`config.mk`:
```
export PLATFORM = asap7
export DESIGN_NAME = res_arb_flat
export DESIGN_NICKNAME = d
export VERILOG_FILES = /design/src/rtl/res_arb_pkg.sv /design/src/rtl/res_arb_if.sv /design/src/rtl/res_arb_pick.sv /design/src/rtl/res_arb.sv /design/src/flat_wrapper.sv
export SDC_FILE = /design/constraint.sdc
export NUM_CORES = 1
export LEC_CHECK = 0
export ABC_CLOCK_PERIOD_IN_PS = 641
export BUFFER_PORTS_ARGS = -buffer_cell BUFx2_ASAP7_75t_R
export CORE_MARGIN = 1
export CORE_UTILIZATION = 53
export CORNER = TC
export DETAILED_ROUTE_END_ITERATION = 7
export PLACE_DENSITY = 0.87
export SLEW_MARGIN = 5
export SYNTH_ARGS = -nofsm -noshare
export SYNTH_HDL_FRONTEND = slang
export SYNTH_SLANG_ARGS = --single-unit
```
`constraint.sdc`:
```
# times in ps, capacitances in fF
create_clock -name clk -period 641 [get_ports clk]
set_input_delay 96.15 -clock clk [delete_from_list [all_inputs] [get_ports clk]]
set_output_delay 96.15 -clock clk [all_outputs]
set_load 5 [all_outputs]
```
`src/rtl/res_arb_pkg.sv`:
```
// res_arb_pkg: sizes, FSM encoding and small helpers
// shared by the result-RAM arbiter files.
package res_arb_pkg;

  localparam int NUM_REQ = 3;
  localparam int ADDR_W  = 14;
  localparam int DATA_W  = 8;

  typedef enum logic [1:0] {
    IDLE    = 2'd0,
    ISSUE   = 2'd1,
    RD_WAIT = 2'd2
  } state_t;

  typedef logic [1:0] tag_t;

  function automatic logic [NUM_REQ-1:0] lowest(
    input logic [NUM_REQ-1:0] v
  );
    return v & (~v + NUM_REQ'(1));
  endfunction

  function automatic logic [NUM_REQ-1:0] onehot(
    input tag_t t
  );
    return NUM_REQ'(1) << t;
  endfunction

endpackage

```
`src/rtl/res_arb_if.sv`:
```
// res_arb_if: requester handshakes, shared response
// and result-RAM port of the arbiter.
interface res_arb_if;
  import res_arb_pkg::*;

  logic [NUM_REQ-1:0]             req_valid;
  logic [NUM_REQ-1:0]             req_we;
  logic [NUM_REQ-1:0][ADDR_W-1:0] req_addr;
  logic [NUM_REQ-1:0][DATA_W-1:0] req_wdata;
  logic [NUM_REQ-1:0]             req_ready;
  logic [NUM_REQ-1:0]             rsp_valid;
  logic [DATA_W-1:0]              rsp_data;
  logic                           res_rd;
  logic                           res_wr;
  logic [ADDR_W-1:0]              res_addr;
  logic [DATA_W-1:0]              res_do;
  logic [DATA_W-1:0]              res_di;
  logic                           busy;

  modport slave (
    input  req_valid, req_we,
    input  req_addr, req_wdata,
    input  res_di,
    output req_ready, rsp_valid,
    output rsp_data, busy,
    output res_rd, res_wr,
    output res_addr, res_do
  );

  modport master (
    output req_valid, req_we,
    output req_addr, req_wdata,
    output res_di,
    input  req_ready, rsp_valid,
    input  rsp_data, busy,
    input  res_rd, res_wr,
    input  res_addr, res_do
  );

endinterface

```
`src/rtl/res_arb_pick.sv`:
```
// res_arb_pick: one-hot grant from the request bits.
// RES_ARB_RR_EN selects round-robin, else fixed 0>1>2.
module res_arb_pick
  import res_arb_pkg::*;
(
  input  logic [NUM_REQ-1:0] i_valid,
  input  tag_t               i_ptr,
  output logic [NUM_REQ-1:0] o_grant
);

`ifdef RES_ARB_RR_EN
  logic [NUM_REQ-1:0] w_rot;
  logic [NUM_REQ-1:0] w_sel;

  // rotate so the pointer slot is bit 0
  always_comb begin
    w_rot = i_valid;
    unique case (i_ptr)
      2'd1:    w_rot = {i_valid[0], i_valid[2:1]};
      2'd2:    w_rot = {i_valid[1:0], i_valid[2]};
      default: w_rot = i_valid;
    endcase
  end

  assign w_sel = lowest(w_rot);

  always_comb begin
    o_grant = w_sel;
    unique case (i_ptr)
      2'd1:    o_grant = {w_sel[1:0], w_sel[2]};
      2'd2:    o_grant = {w_sel[0], w_sel[2:1]};
      default: o_grant = w_sel;
    endcase
  end
`else
  logic w_unused_ptr;

  assign w_unused_ptr = ^i_ptr;
  assign o_grant      = lowest(i_valid);
`endif

endmodule

```
`src/rtl/res_arb.sv`:
```
// res_arb: three requesters share one result-RAM port.
// RES_ARB_RR_EN enables round-robin arbitration.
module res_arb
  import res_arb_pkg::*;
(
  input  logic     clk,
  input  logic     rst_n,
  res_arb_if.slave bus
);

  state_t             r_state;
  state_t             w_state_nx;
  logic               r_init;
  logic               r_rd;
  logic               r_wr;
  logic               r_pend;
  logic [ADDR_W-1:0]  r_addr;
  logic [DATA_W-1:0]  r_do;
  logic [DATA_W-1:0]  r_rsp_data;
  logic [NUM_REQ-1:0] r_rsp_valid;
  tag_t               r_tag;

  tag_t               w_ptr;
  tag_t               w_idx;
  logic               w_allow;
  logic               w_acc;
  logic               w_we;
  logic [NUM_REQ-1:0] w_grant;
  logic [ADDR_W-1:0]  w_addr;
  logic [DATA_W-1:0]  w_wdata;

  // slot after a read is lost: one read in flight
  assign w_allow = r_init & ~r_rd;

  res_arb_pick u_pick (
    .i_valid (bus.req_valid & {NUM_REQ{w_allow}}),
    .i_ptr   (w_ptr),
    .o_grant (w_grant)
  );

  assign w_acc = |w_grant;

  always_comb begin
    w_idx   = '0;
    w_we    = 1'b0;
    w_addr  = '0;
    w_wdata = '0;
    unique case (1'b1)
      w_grant[0]: begin
        w_idx   = 2'd0;
        w_we    = bus.req_we[0];
        w_addr  = bus.req_addr[0];
        w_wdata = bus.req_wdata[0];
      end
      w_grant[1]: begin
        w_idx   = 2'd1;
        w_we    = bus.req_we[1];
        w_addr  = bus.req_addr[1];
        w_wdata = bus.req_wdata[1];
      end
      w_grant[2]: begin
        w_idx   = 2'd2;
        w_we    = bus.req_we[2];
        w_addr  = bus.req_addr[2];
        w_wdata = bus.req_wdata[2];
      end
      default: ;
    endcase
  end

  always_comb begin
    w_state_nx = IDLE;
    unique case (r_state)
      IDLE: begin
        if (w_acc) w_state_nx = ISSUE;
      end
      ISSUE, RD_WAIT: begin
        if (w_acc) w_state_nx = w_we ? ISSUE : RD_WAIT;
      end
      default: w_state_nx = IDLE;
    endcase
  end

  always_ff @(posedge clk or negedge rst_n) begin
    if (!rst_n) begin
      r_state     <= IDLE;
      r_init      <= 1'b0;
      r_rd        <= 1'b0;
      r_wr        <= 1'b0;
      r_pend      <= 1'b0;
      r_addr      <= '0;
      r_do        <= '0;
      r_tag       <= '0;
      r_rsp_valid <= '0;
      r_rsp_data  <= '0;
    end else begin
      r_state <= w_state_nx;
      r_init  <= 1'b1;
      r_rd    <= w_acc & ~w_we;
      r_wr    <= w_acc & w_we;
      r_pend  <= r_rd;
      if (w_acc) r_addr <= w_addr;
      if (w_acc && w_we) r_do <= w_wdata;
      if (w_acc && !w_we) r_tag <= w_idx;
      r_rsp_valid <= r_pend ? onehot(r_tag) : '0;
      if (r_pend) r_rsp_data <= bus.res_di;
    end
  end

`ifdef RES_ARB_RR_EN
  tag_t r_ptr;

  always_ff @(posedge clk or negedge rst_n) begin
    if (!rst_n) begin
      r_ptr <= '0;
    end else if (w_acc) begin
      r_ptr <= (w_idx == 2'd2) ? 2'd0 : w_idx + 2'd1;
    end
  end

  assign w_ptr = r_ptr;
`else
  assign w_ptr = '0;
`endif

  assign bus.req_ready = w_grant;
  assign bus.rsp_valid = r_rsp_valid;
  assign bus.rsp_data  = r_rsp_data;
  assign bus.res_rd    = r_rd;
  assign bus.res_wr    = r_wr;
  assign bus.res_addr  = r_addr;
  assign bus.res_do    = r_do;
  assign bus.busy      = r_rd | r_wr | r_pend;

endmodule

```
`src/flat_wrapper.sv`:
```
// flat-port wrapper written by rule: the top's interface ports become plain ports
module res_arb_flat import res_arb_pkg::*;
  (clk, rst_n, bus_req_valid, bus_req_we, bus_req_addr, bus_req_wdata, bus_res_di, bus_req_ready, bus_rsp_valid, bus_rsp_data, bus_busy, bus_res_rd, bus_res_wr, bus_res_addr, bus_res_do);
  res_arb_if bus_i ();
  input  logic clk;
  input  logic rst_n;
  input wire logic [$bits(bus_i.req_valid)-1:0] bus_req_valid;
  input wire logic [$bits(bus_i.req_we)-1:0] bus_req_we;
  input wire logic [$bits(bus_i.req_addr)-1:0] bus_req_addr;
  input wire logic [$bits(bus_i.req_wdata)-1:0] bus_req_wdata;
  input wire logic [$bits(bus_i.res_di)-1:0] bus_res_di;
  output wire logic [$bits(bus_i.req_ready)-1:0] bus_req_ready;
  output wire logic [$bits(bus_i.rsp_valid)-1:0] bus_rsp_valid;
  output wire logic [$bits(bus_i.rsp_data)-1:0] bus_rsp_data;
  output wire logic [$bits(bus_i.busy)-1:0] bus_busy;
  output wire logic [$bits(bus_i.res_rd)-1:0] bus_res_rd;
  output wire logic [$bits(bus_i.res_wr)-1:0] bus_res_wr;
  output wire logic [$bits(bus_i.res_addr)-1:0] bus_res_addr;
  output wire logic [$bits(bus_i.res_do)-1:0] bus_res_do;
  assign bus_i.req_valid = bus_req_valid;
  assign bus_i.req_we = bus_req_we;
  assign bus_i.req_addr = bus_req_addr;
  assign bus_i.req_wdata = bus_req_wdata;
  assign bus_i.res_di = bus_res_di;
  assign bus_req_ready = bus_i.req_ready;
  assign bus_rsp_valid = bus_i.rsp_valid;
  assign bus_rsp_data = bus_i.rsp_data;
  assign bus_busy = bus_i.busy;
  assign bus_res_rd = bus_i.res_rd;
  assign bus_res_wr = bus_i.res_wr;
  assign bus_res_addr = bus_i.res_addr;
  assign bus_res_do = bus_i.res_do;
  res_arb u_core (.clk(clk), .rst_n(rst_n), .bus(bus_i));
endmodule
```
==> results of run 1 <==
[worst max-delay path, delay by kind of cell (launching register included)]
kind,cells,cell delay (ps)
buffers and inverters,2,99
flip-flops,1,70
AND/OR/NAND/NOR,1,103
[layout make-up]
type	count	area [sq um]	area share [%]
Clock inverter	1	0.0729	0.156
Timing Repair Buffer	121	8.84	18.9
Tap cell	60	1.75	3.74
Inverter	53	2.38	5.07
Sequential cell	39	14.8	31.6
Clock buffer	7	0.744	1.59
Multi-Input combinational cell	147	16.5	35.3
Tie cell	40	1.75	3.74
[registers in the layout (all words and copies together), names as in the netlist]
name	count
u_core.bus.res_addr	14
u_core.bus.res_do	8
u_core.bus.res_rd	1
u_core.bus.res_wr	1
u_core.bus.rsp_data	8
u_core.bus.rsp_valid	3
u_core.r_init	1
u_core.r_pend	1
u_core.r_tag	2
[worst paths after layout]
check | slack [ps] | end | start | cells past startpoint
min in group asynchronous | 66 | u_core.bus.rsp_data[4] | rst_n | 1
max | 216 | bus_req_ready[2] | u_core.r_init | 3
max reg2reg | 334 | u_core.bus.res_addr[7] | u_core.r_init | 4
max in group asynchronous | 533 | u_core.bus.res_addr[0] | rst_n | 1
min | 56 | u_core.bus.res_addr[0] | u_core.bus.res_addr[0] | 1
min reg2reg | 56 | u_core.bus.res_addr[0] | u_core.bus.res_addr[0] | 1
[per-stage QoR]
| stage | setup slack (ps) | utilization (%) | power [mW] |
|---|---|---|---|
| floorplan | 320 | - | 0.153 |
| global placement | 230 | 69.2 | 0.179 |
| detailed placement | 228 | 69.2 | 0.181 |
| CTS | 215 | 70.4 | 0.223 |
| global route | 200 | 70.4 | 0.229 |
| finish | 216 | 70.4 | 0.222 |
[cells by family after synthesis]
family	count (synthesis)
flip-flops	39
other	1
AO/OA/AOI/OAI	81
buffers and inverters	74
AND/OR/NAND/NOR	66
[cells in the mapped netlist, drive strengths merged]
library cell	n	area, sq um
OAI22	1	0.146
AND5	1	0.292
OA21	1	0.102
AND2	47	4.23
OR3	1	0.0875
AOI21	15	1.75
NOR3	1	0.160
AOI211	1	0.175
OR4	1	0.102
INV	53	2.38
AND3	13	1.14
NOR2	1	0.146
AOI22	8	1.17
AOI221	14	2.86
AND4	1	0.102
BUF	21	2.25
AO21	25	2.20
DFFASRHQN	39	14.8
TIEHI	1	0.0437
AO32	8	0.933
OAI21	8	0.933
[metal layers]
| layer | global-route usage, % | up-vias | wire, microns | part of all wire, % |
|---|---|---|---|---|
| M3 | 19.9 | 209 | 380 | 48 |
| M1 | - | 1116 | - | - |
| M7 | 0 | - | 0 | 0 |
| M5 | 4.92 | 0 | 75 | 9.5 |
| M2 | 18.3 | 1473 | 241 | 31 |
| M4 | 3.57 | 81 | 89 | 11 |
| M6 | 0 | 0 | 0 | 0 |
[power by group through the flow]
stage	combinational (mW)	sequential, mW	clock [mW]
2_1_floorplan	0.0674	0.0861	0
3_3_place_gp	0.0911	0.0880	0
3_5_place_dp	0.0922	0.0884	0
4_1_cts	0.0922	0.0863	0.0440
5_1_grt	0.0958	0.0870	0.0462
6_report	0.0917	0.0862	0.0437
==> impl_metrics.csv, run 1 <==
group,metric,value,unit
yosys,synth_xor_area_share,0,%
yosys,syn_inst,261,
global_routing,grt_pass1_vias,2874,
sta,worstMarginPinSlew,178,ps
sta,slew_headroom,44.5,%
sta,rsz0062_at_grt,"no",
floorplan,io_pins,121,
route,dr.pass1.iters,3,
global_routing,overflow,0,
setup_path,end_kind,"primary output",
pwr,p_int,0.133,mW
final_layout,final_cells,468,
floorplan,die_w,10.2,microns
floorplan,core,66.5,sq um
pwr,swShare,39.8,%
floorplan,start_util,54.1,%
cts,worstSkewPairLatency,52,ps
cts,clockBufferDepth,2,
yosys,synth_comb_area_leader,"compound AO/OA/AOI/OAI gates",
floorplan,fp.dieArea,105,sq um
sta,whs,55.6,ps
cts,clkTransAtPathRegs,35,ps
job,drv_cap,0,
global_routing,grtUsageTotal,9.53,%
yosys,synth_compound_area_share,28.5,%
placed_design,port_buffers,120,
yosys,synth_area,36.0,sq um
setup_path,crit_arrival,329,ps
cts,numClockSinks,39,
run_status,outcome,"finished clean",
hold_path,worstHoldPathType,"reg -> reg",
sta,setup-tns-final,0,ps
pwr,ir_drop,0.00167,V
placed_design,routabilityCongestion,0.511,
yosys,synth_warnings,1,
final_layout,nNetsFinal,489,
final_layout,layout-drive-gt1-share,44.6,%
cts,root_buffer,"BUFx2",
setup_path,cp-start-kind,"register",
route,dr.first_iter.drc_count,76,
cts,cts_made_buffers,5,
pwr,leakagePower,30.3,nW
placed_design,place_hpwl,640,microns
route,viasPerCell,6.15,
yosys,synth_fa_ha_area_share,0,%
final_layout,nFillCells,367,
sta,hold_viol_final,0,
sta,clock_skew,4.49,ps
global_routing,grt_pass1_wl,1270,microns
cts,holdBufCountCts,0,
setup_path,cpPeakStageDelay,103,ps
sta,fmax,2350,MHz
route,vias,2879,
cts,cts_resized,0,
cts,h-tree-depth,2,
yosys,syn_area_per_cell,0.138,sq um
route,ant_nets,0,
sta,fin_crit_sh,66.3,%
setup_path,crit_fanout,16,
global_routing,grt_max_degree,40,
pwr,power_frac_seq,38.9,%
final_layout,layout_commonest_cell,"BUFx2",
cts,cts_tree,"done",
setup_path,cpMaxStageDelayCell,"AND4x1",
floorplan,dieHeight,10.2,microns
yosys,yosysUniqueCellTypes,29,
cts,cts_setup_buffers,0,
pwr,combPwrFrac,41.4,%
route,routed_wl,788,microns
route,routedWlPerCell,1.68,microns
placed_design,post-place-cells,460,
setup_path,crit_required,545,ps
final_layout,fin_area,46.8,sq um
yosys,synth-seq-cells,39,
floorplan,rows,30,
route,remaining_drc_errors,0,
sta,drv_slew,0,
final_layout,final_cell_mix,"BUFx2 (125), INVx1 (51), AND2x2 (45)",
final_layout,syn2layout_area_growth,30.2,%
pwr,clkPwrFrac,19.7,%
setup_path,crit_chain,"INVx1, AND4x1, BUFx2",
pwr,powerDensity,4730,mW/mm^2
yosys,yosysSeqAreaShare,41.1,%
placed_design,place_area,46.0,sq um
pwr,switching_power,0.0883,mW
yosys,synth_simple_gate_area_share,17.4,%
sta,finalSetupViolCount,0,
sta,fin_crit,425,ps
final_layout,num_antenna_cells,0,
setup_path,critical_path_class,"reg -> out",
Note: power is estimated with default switching activity, not from simulation.
==> run 2: changes to the inputs <==
ABC_CLOCK_PERIOD_IN_PS = 350   (was 641)
CORE_UTILIZATION = 45   (was 53)
PLACE_DENSITY = 0.79   (was 0.87)
clock period = 350 ps   (was 641 ps; I/O delays follow)
==> impl_metrics.csv, run 2 (synthesis results as in run 1) <==
group,metric,value,unit
run_status,outcome,"finished clean",
sta,fmax,2990,MHz
floorplan,rows,32,
pwr,power,0.407,mW
route,dr.pass1.iters,4,
cts,numClockSinks,39,
floorplan,fp.dieArea,120,sq um
setup_path,worstRegToRegCells,5,
placed_design,place_hpwl,665,microns
sta,clock_skew,4.95,ps
hold_path,worstHoldPathType,"in -> reg",
global_routing,overflow,0,
final_layout,layout_commonest_cell,"BUFx2",
setup_path,end_kind,"primary output",
hold_path,min_path_cells,2,
cts,cts_resized,0,
setup_path,crit_chain,"AND4x1, BUFx2",
sta,slew_headroom,44.1,%
setup_path,cpMaxStageDelayCell,"DFFASRHQNx1",
placed_design,pre_cts_ws,59.6,ps
final_layout,final_cell_mix,"BUFx2 (125), INVx1 (51), AND2x2 (45)",
setup_path,crit_required,298,ps
sta,hold_viol_final,0,
setup_path,cp-start-kind,"register",
floorplan,die_w,10.9,microns
sta,fin_crit_sh,95.7,%
floorplan,start_util,46.7,%
job,drv_cap,0,
setup_path,startpoint,"u_core.bus.res_rd",
setup_path,path_depth,2,
setup_path,crit_fanout,14,
hold_path,hp-start,"bus_res_di[4]",
setup_path,cpPeakStageDelay,101,ps
setup_path,crit_family,"flip-flops",
final_layout,num_antenna_cells,0,
route,routed_wl,804,microns
global_routing,grt_pass1_vias,2860,
placed_design,post-place-cells,469,
final_layout,largest_reg_flops,14,
final_layout,layout-drive-gt1-share,45.3,%
cts,clockBufferDepth,2,
cts,h-tree-depth,2,
global_routing,grt_pass1_wl,1290,microns
cts,cts_tree,"done",
sta,drv_slew,0,
cts,holdBufCountCts,0,
final_layout,utilization,61.6,%
sta,finalSetupViolCount,0,
setup_path,r2r_start,"u_core.bus.res_rd",
floorplan,io_pins,121,
placed_design,place_area,46.6,sq um
pwr,leakagePower,31.1,nW
global_routing,grt_max_degree,40,
cts,cts_setup_buffers,0,
final_layout,final_cells,477,
route,vias,2873,
pwr,powerDensity,8580,mW/mm^2
cts,cts_made_buffers,5,
route,viasPerCell,6.02,
cts,clkTransAtPathRegs,36,ps
setup_path,critical_path_class,"reg -> out",
floorplan,core,77.0,sq um
final_layout,nNetsFinal,494,
route,routedWlPerCell,1.69,microns
route,dr.first_iter.drc_count,46,
sta,worstMarginPinSlew,179,ps
placed_design,port_buffers,120,
final_layout,fin_area,47.4,sq um
sta,fin_ws,15.0,ps
cts,worstSkewPairLatency,53,ps
route,remaining_drc_errors,0,
setup_path,crit_arrival,283,ps
final_layout,syn2layout_area_growth,31.9,%
pwr,ir_drop,0.00204,V
sta,setup-tns-final,0,ps
setup_path,cp_num_buf_inv,1,
sta,whs,12.4,ps
placed_design,routabilityCongestion,0.533,
sta,fin_crit,335,ps
cts,root_buffer,"BUFx2",
route,ant_nets,0,
global_routing,grtUsageTotal,8.28,%
sta,rsz0062_at_grt,"no",
floorplan,dieHeight,10.9,microns
run 2: cell type report:
| type | instances | area [sq um] |
|---|---|---|
| Clock buffer | 7 | 0.744 |
| Clock inverter | 1 | 0.0729 |
| Fill cell | 434 | 29.5 |
| Inverter | 53 | 2.38 |
| Multi-Input combinational cell | 147 | 16.5 |
| Sequential cell | 39 | 14.8 |
| Tap cell | 64 | 1.87 |
| Tie cell | 40 | 1.75 |
| Timing Repair Buffer | 126 | 9.33 |
run 2: where the power goes:
| part | internal [mW] | switching (mW) | total, mW | leakage, nW |
|---|---|---|---|---|
| combinational | 0.0682 | 0.101 | 0.169 | 23.4 |
| clock | 0.0372 | 0.0423 | 0.0795 | 0.964 |
| sequential | 0.140 | 0.0185 | 0.158 | 6.72 |
run 2: worst reg2reg max path: stages (launching register included):
cell         delay, ps
DFFASRHQNx1        101
INVx1               37
OR3x1               24
BUFx3               50
AOI221x1            52
AOI21x1             19
run 2: worst paths after layout:
check | end | slack [ps]
max | bus_req_ready[2] | 15
min | u_core.bus.rsp_data[4] | 12
min in group asynchronous | u_core.bus.res_do[0] | 21
min reg2reg | u_core.bus.res_addr[0] | 56
max in group asynchronous | u_core.bus.rsp_data[1] | 286
max reg2reg | u_core.bus.res_addr[9] | 48
run 2: per-layer routing:
| layer | GRT usage, % | share of wire (%) | wire length [microns] | vias up |
|---|---|---|---|---|
| M1 | - | - | - | 1126 |
| M2 | 16.7 | 33 | 268 | 1450 |
| M3 | 16.0 | 47 | 374 | 223 |
| M4 | 3.39 | 11 | 87 | 74 |
| M5 | 4.83 | 9.2 | 74 | 0 |
| M6 | 0 | 0 | 0 | 0 |
| M7 | 0 | 0 | 0 | - |
==> run 3: changes to the inputs <==
ABC_AREA = 1   (was default)
PLACE_DENSITY = 0.78   (was 0.79)
==> impl_metrics.csv, run 3 <==
group,metric,value,unit
run_status,outcome,"finished clean",
yosys,synth-seq-cells,39,
yosys,synth_area,37.9,sq um
yosys,synth_top_area_share,39.0,%
pwr,powerDensity,7940,mW/mm^2
floorplan,rows,33,
sta,drv_slew,0,
pwr,p_int,0.232,mW
yosys,syn_area_per_cell,0.146,sq um
global_routing,grt_use_m3,15.6,%
yosys,yosysTopAreaCell,"DFFASRHQNx1",
yosys,synth_warnings,1,
floorplan,core,81.3,sq um
cts,root_buffer,"BUFx2",
setup_path,critical_path_class,"reg -> reg",
setup_path,cp-start-kind,"register",
setup_path,worstRegToRegCells,8,
final_layout,final_cell_mix,"BUFx2 (127), INVx1 (48), NAND2x1 (47)",
setup_path,path_depth,8,
route,wl_m2,248,microns
setup_path,cpPeakStageDelay,72,ps
yosys,yosysSeqAreaShare,39.0,%
setup_path,crit_arrival,353,ps
sta,fin_crit,319,ps
placed_design,routabilityCongestion,0.516,
job,drv_cap,0,
floorplan,die_w,11.2,microns
floorplan,io_pins,121,
setup_path,cpMaxStageDelayCell,"DFFASRHQNx1",
route,routedWlPerCell,1.57,microns
setup_path,crit_fanout,15,
sta,worstMarginPinSlew,179,ps
yosys,netlist_top_cells_count,"INVx1 (48), NAND2x1 (47), NAND3x1 (42)",
pwr,leakagePower,32.8,nW
final_layout,nFillCells,454,
global_routing,grtUsageTotal,7.93,%
yosys,ys.flop_type,"DFFASRHQNx1",
cts,cts_tree,"done",
route,routed_wl,774,microns
global_routing,grt_pass1_wl,1280,microns
route,remaining_drc_errors,0,
hold_path,worstHoldPathType,"in -> reg",
setup_path,end_kind,"register",
global_routing,grt_pass1_vias,2856,
pwr,ir_drop,0.00208,V
floorplan,dieHeight,11.2,microns
route,ant_nets,0,
global_routing,overflow,0,
sta,fmax,3140,MHz
setup_path,crit_chain,"INVx1, NAND2x2, BUFx3, NOR2x1, NOR2x1, BUFx3, NOR3x1, OAI21x1",
setup_path,cp_num_buf_inv,3,
route,wl_m3,356,microns
sta,slew_headroom,44.1,%
sta,rsz0062_at_grt,"no",
yosys,synth_most_common_cell,"INVx1",
global_routing,grt_use_m4,3.25,%
pwr,power_frac_seq,35.8,%
placed_design,post-place-cells,482,
yosys,synthTopCellsByArea,"DFFASRHQNx1 (39%), NAND3x1 (18%), NAND2x1 (11%)",
setup_path,rrSetupSlack,31,ps
pwr,combPwrFrac,46.0,%
setup_path,crit_family,"buffers and inverters",
global_routing,grt_max_degree,40,
setup_path,crit_required,384,ps
sta,hold_viol_final,0,
pwr,swShare,42.7,%
global_routing,top_usage_layer,"M3",
route,vias,2788,
pwr,power,0.404,mW
route,dr.first_iter.drc_count,31,
yosys,ys_async_sr_fraction,100,%
route,viasPerCell,5.67,
pwr,clkPwrFrac,18.2,%
hold_path,min_path_cells,2,
sta,finalSetupViolCount,0,
cts,h-tree-depth,2,
final_layout,num_antenna_cells,0,
cts,cts_made_buffers,5,
floorplan,start_util,46.6,%
cts,worstSkewPairLatency,53,ps
route,dr.pass1.iters,3,
sta,clock_skew,5.18,ps
cts,numClockSinks,39,
route,wl_m4,84,microns
sta,setup-tns-final,0,ps
cts,clockBufferDepth,2,
sta,fin_crit_sh,91.1,%
sta,whs,12.4,ps
final_layout,nNetsFinal,507,
final_layout,layout_commonest_cell,"BUFx2",
placed_design,port_buffers,120,
final_layout,final_cells,492,
yosys,syn_inst,260,
final_layout,utilization,62.5,%
global_routing,m2_usage,15.5,%
placed_design,place_hpwl,655,microns
final_layout,layout-drive-gt1-share,35.0,%
yosys,yosysUniqueCellTypes,25,
cts,cts_resized,0,
final_layout,syn2layout_area_growth,34.3,%
pwr,switching_power,0.172,mW
final_layout,largest_reg_flops,14,
cts,clkTransAtPathRegs,36,ps
floorplan,fp.dieArea,125,sq um
## run 3: path summary, 6_finish.rpt
path	start	endpoint
worst max-delay path	u_core.r_init	u_core.r_tag[0]
worst max register to register	u_core.r_init	u_core.r_tag[0]
worst min register to register	u_core.r_tag[1]	u_core.r_tag[1]
worst min-delay path	bus_res_di[7]	u_core.bus.rsp_data[7]
min in group asynchronous	rst_n	u_core.bus.res_addr[13]
max in group asynchronous	rst_n	u_core.bus.rsp_data[4]
## run 3: kinds of logic after synthesis
logic type	share of synthesized area, %
and+or+nand+nor	40.9
buffers and inverters	8.66
DFF	39.0
AOI/OAI and AO/OA	11.2
other	0.116
## run 3: layout make-up
class | instances | area, sq um | share of cell area [%]
tie | 40 | 1.75 | 3.44
inverter | 51 | 2.30 | 4.53
clock buffer | 8 | 0.714 | 1.40
tap | 66 | 1.92 | 3.78
sequential | 39 | 14.8 | 29.1
timing repair buffer | 130 | 9.62 | 18.9
multi-input combinational | 158 | 19.8 | 38.8
## run 3: repair_timing
| action | CTS | global route |
|---|---|---|
| hold buffers | 0 | 0 |
| setup endpoints to repair | 1 | 0 |
| setup buffers | 2 | 0 |
## run 3: routing by layer
metal	vias to the layer above	share of wire, %
M7	-	0
M6	0	0
M5	0	11
M4	79	11
M3	181	46
M2	1409	32
M1	1119	-
## run 3: per-stage QoR
stage / instance area (sq um) / setup WS [ps]
after floorplan: 39.6 / 65.4
after global placement: 50.0 / 32.6
after detailed placement: 50.0 / 26.3
after CTS: 50.9 / 31.4
after global routing: 50.9 / 20.8
final: 50.9 / 31.2
## run 3: power by group through the flow
stage | Clock, mW | Combinational (mW) | Sequential, mW
after floorplan | 0 | 0.130 | 0.147
after global placement | 0 | 0.184 | 0.148
after detailed placement | 0 | 0.186 | 0.148
after CTS | 0.0749 | 0.187 | 0.145
after global routing | 0.0778 | 0.195 | 0.146
final | 0.0736 | 0.186 | 0.145
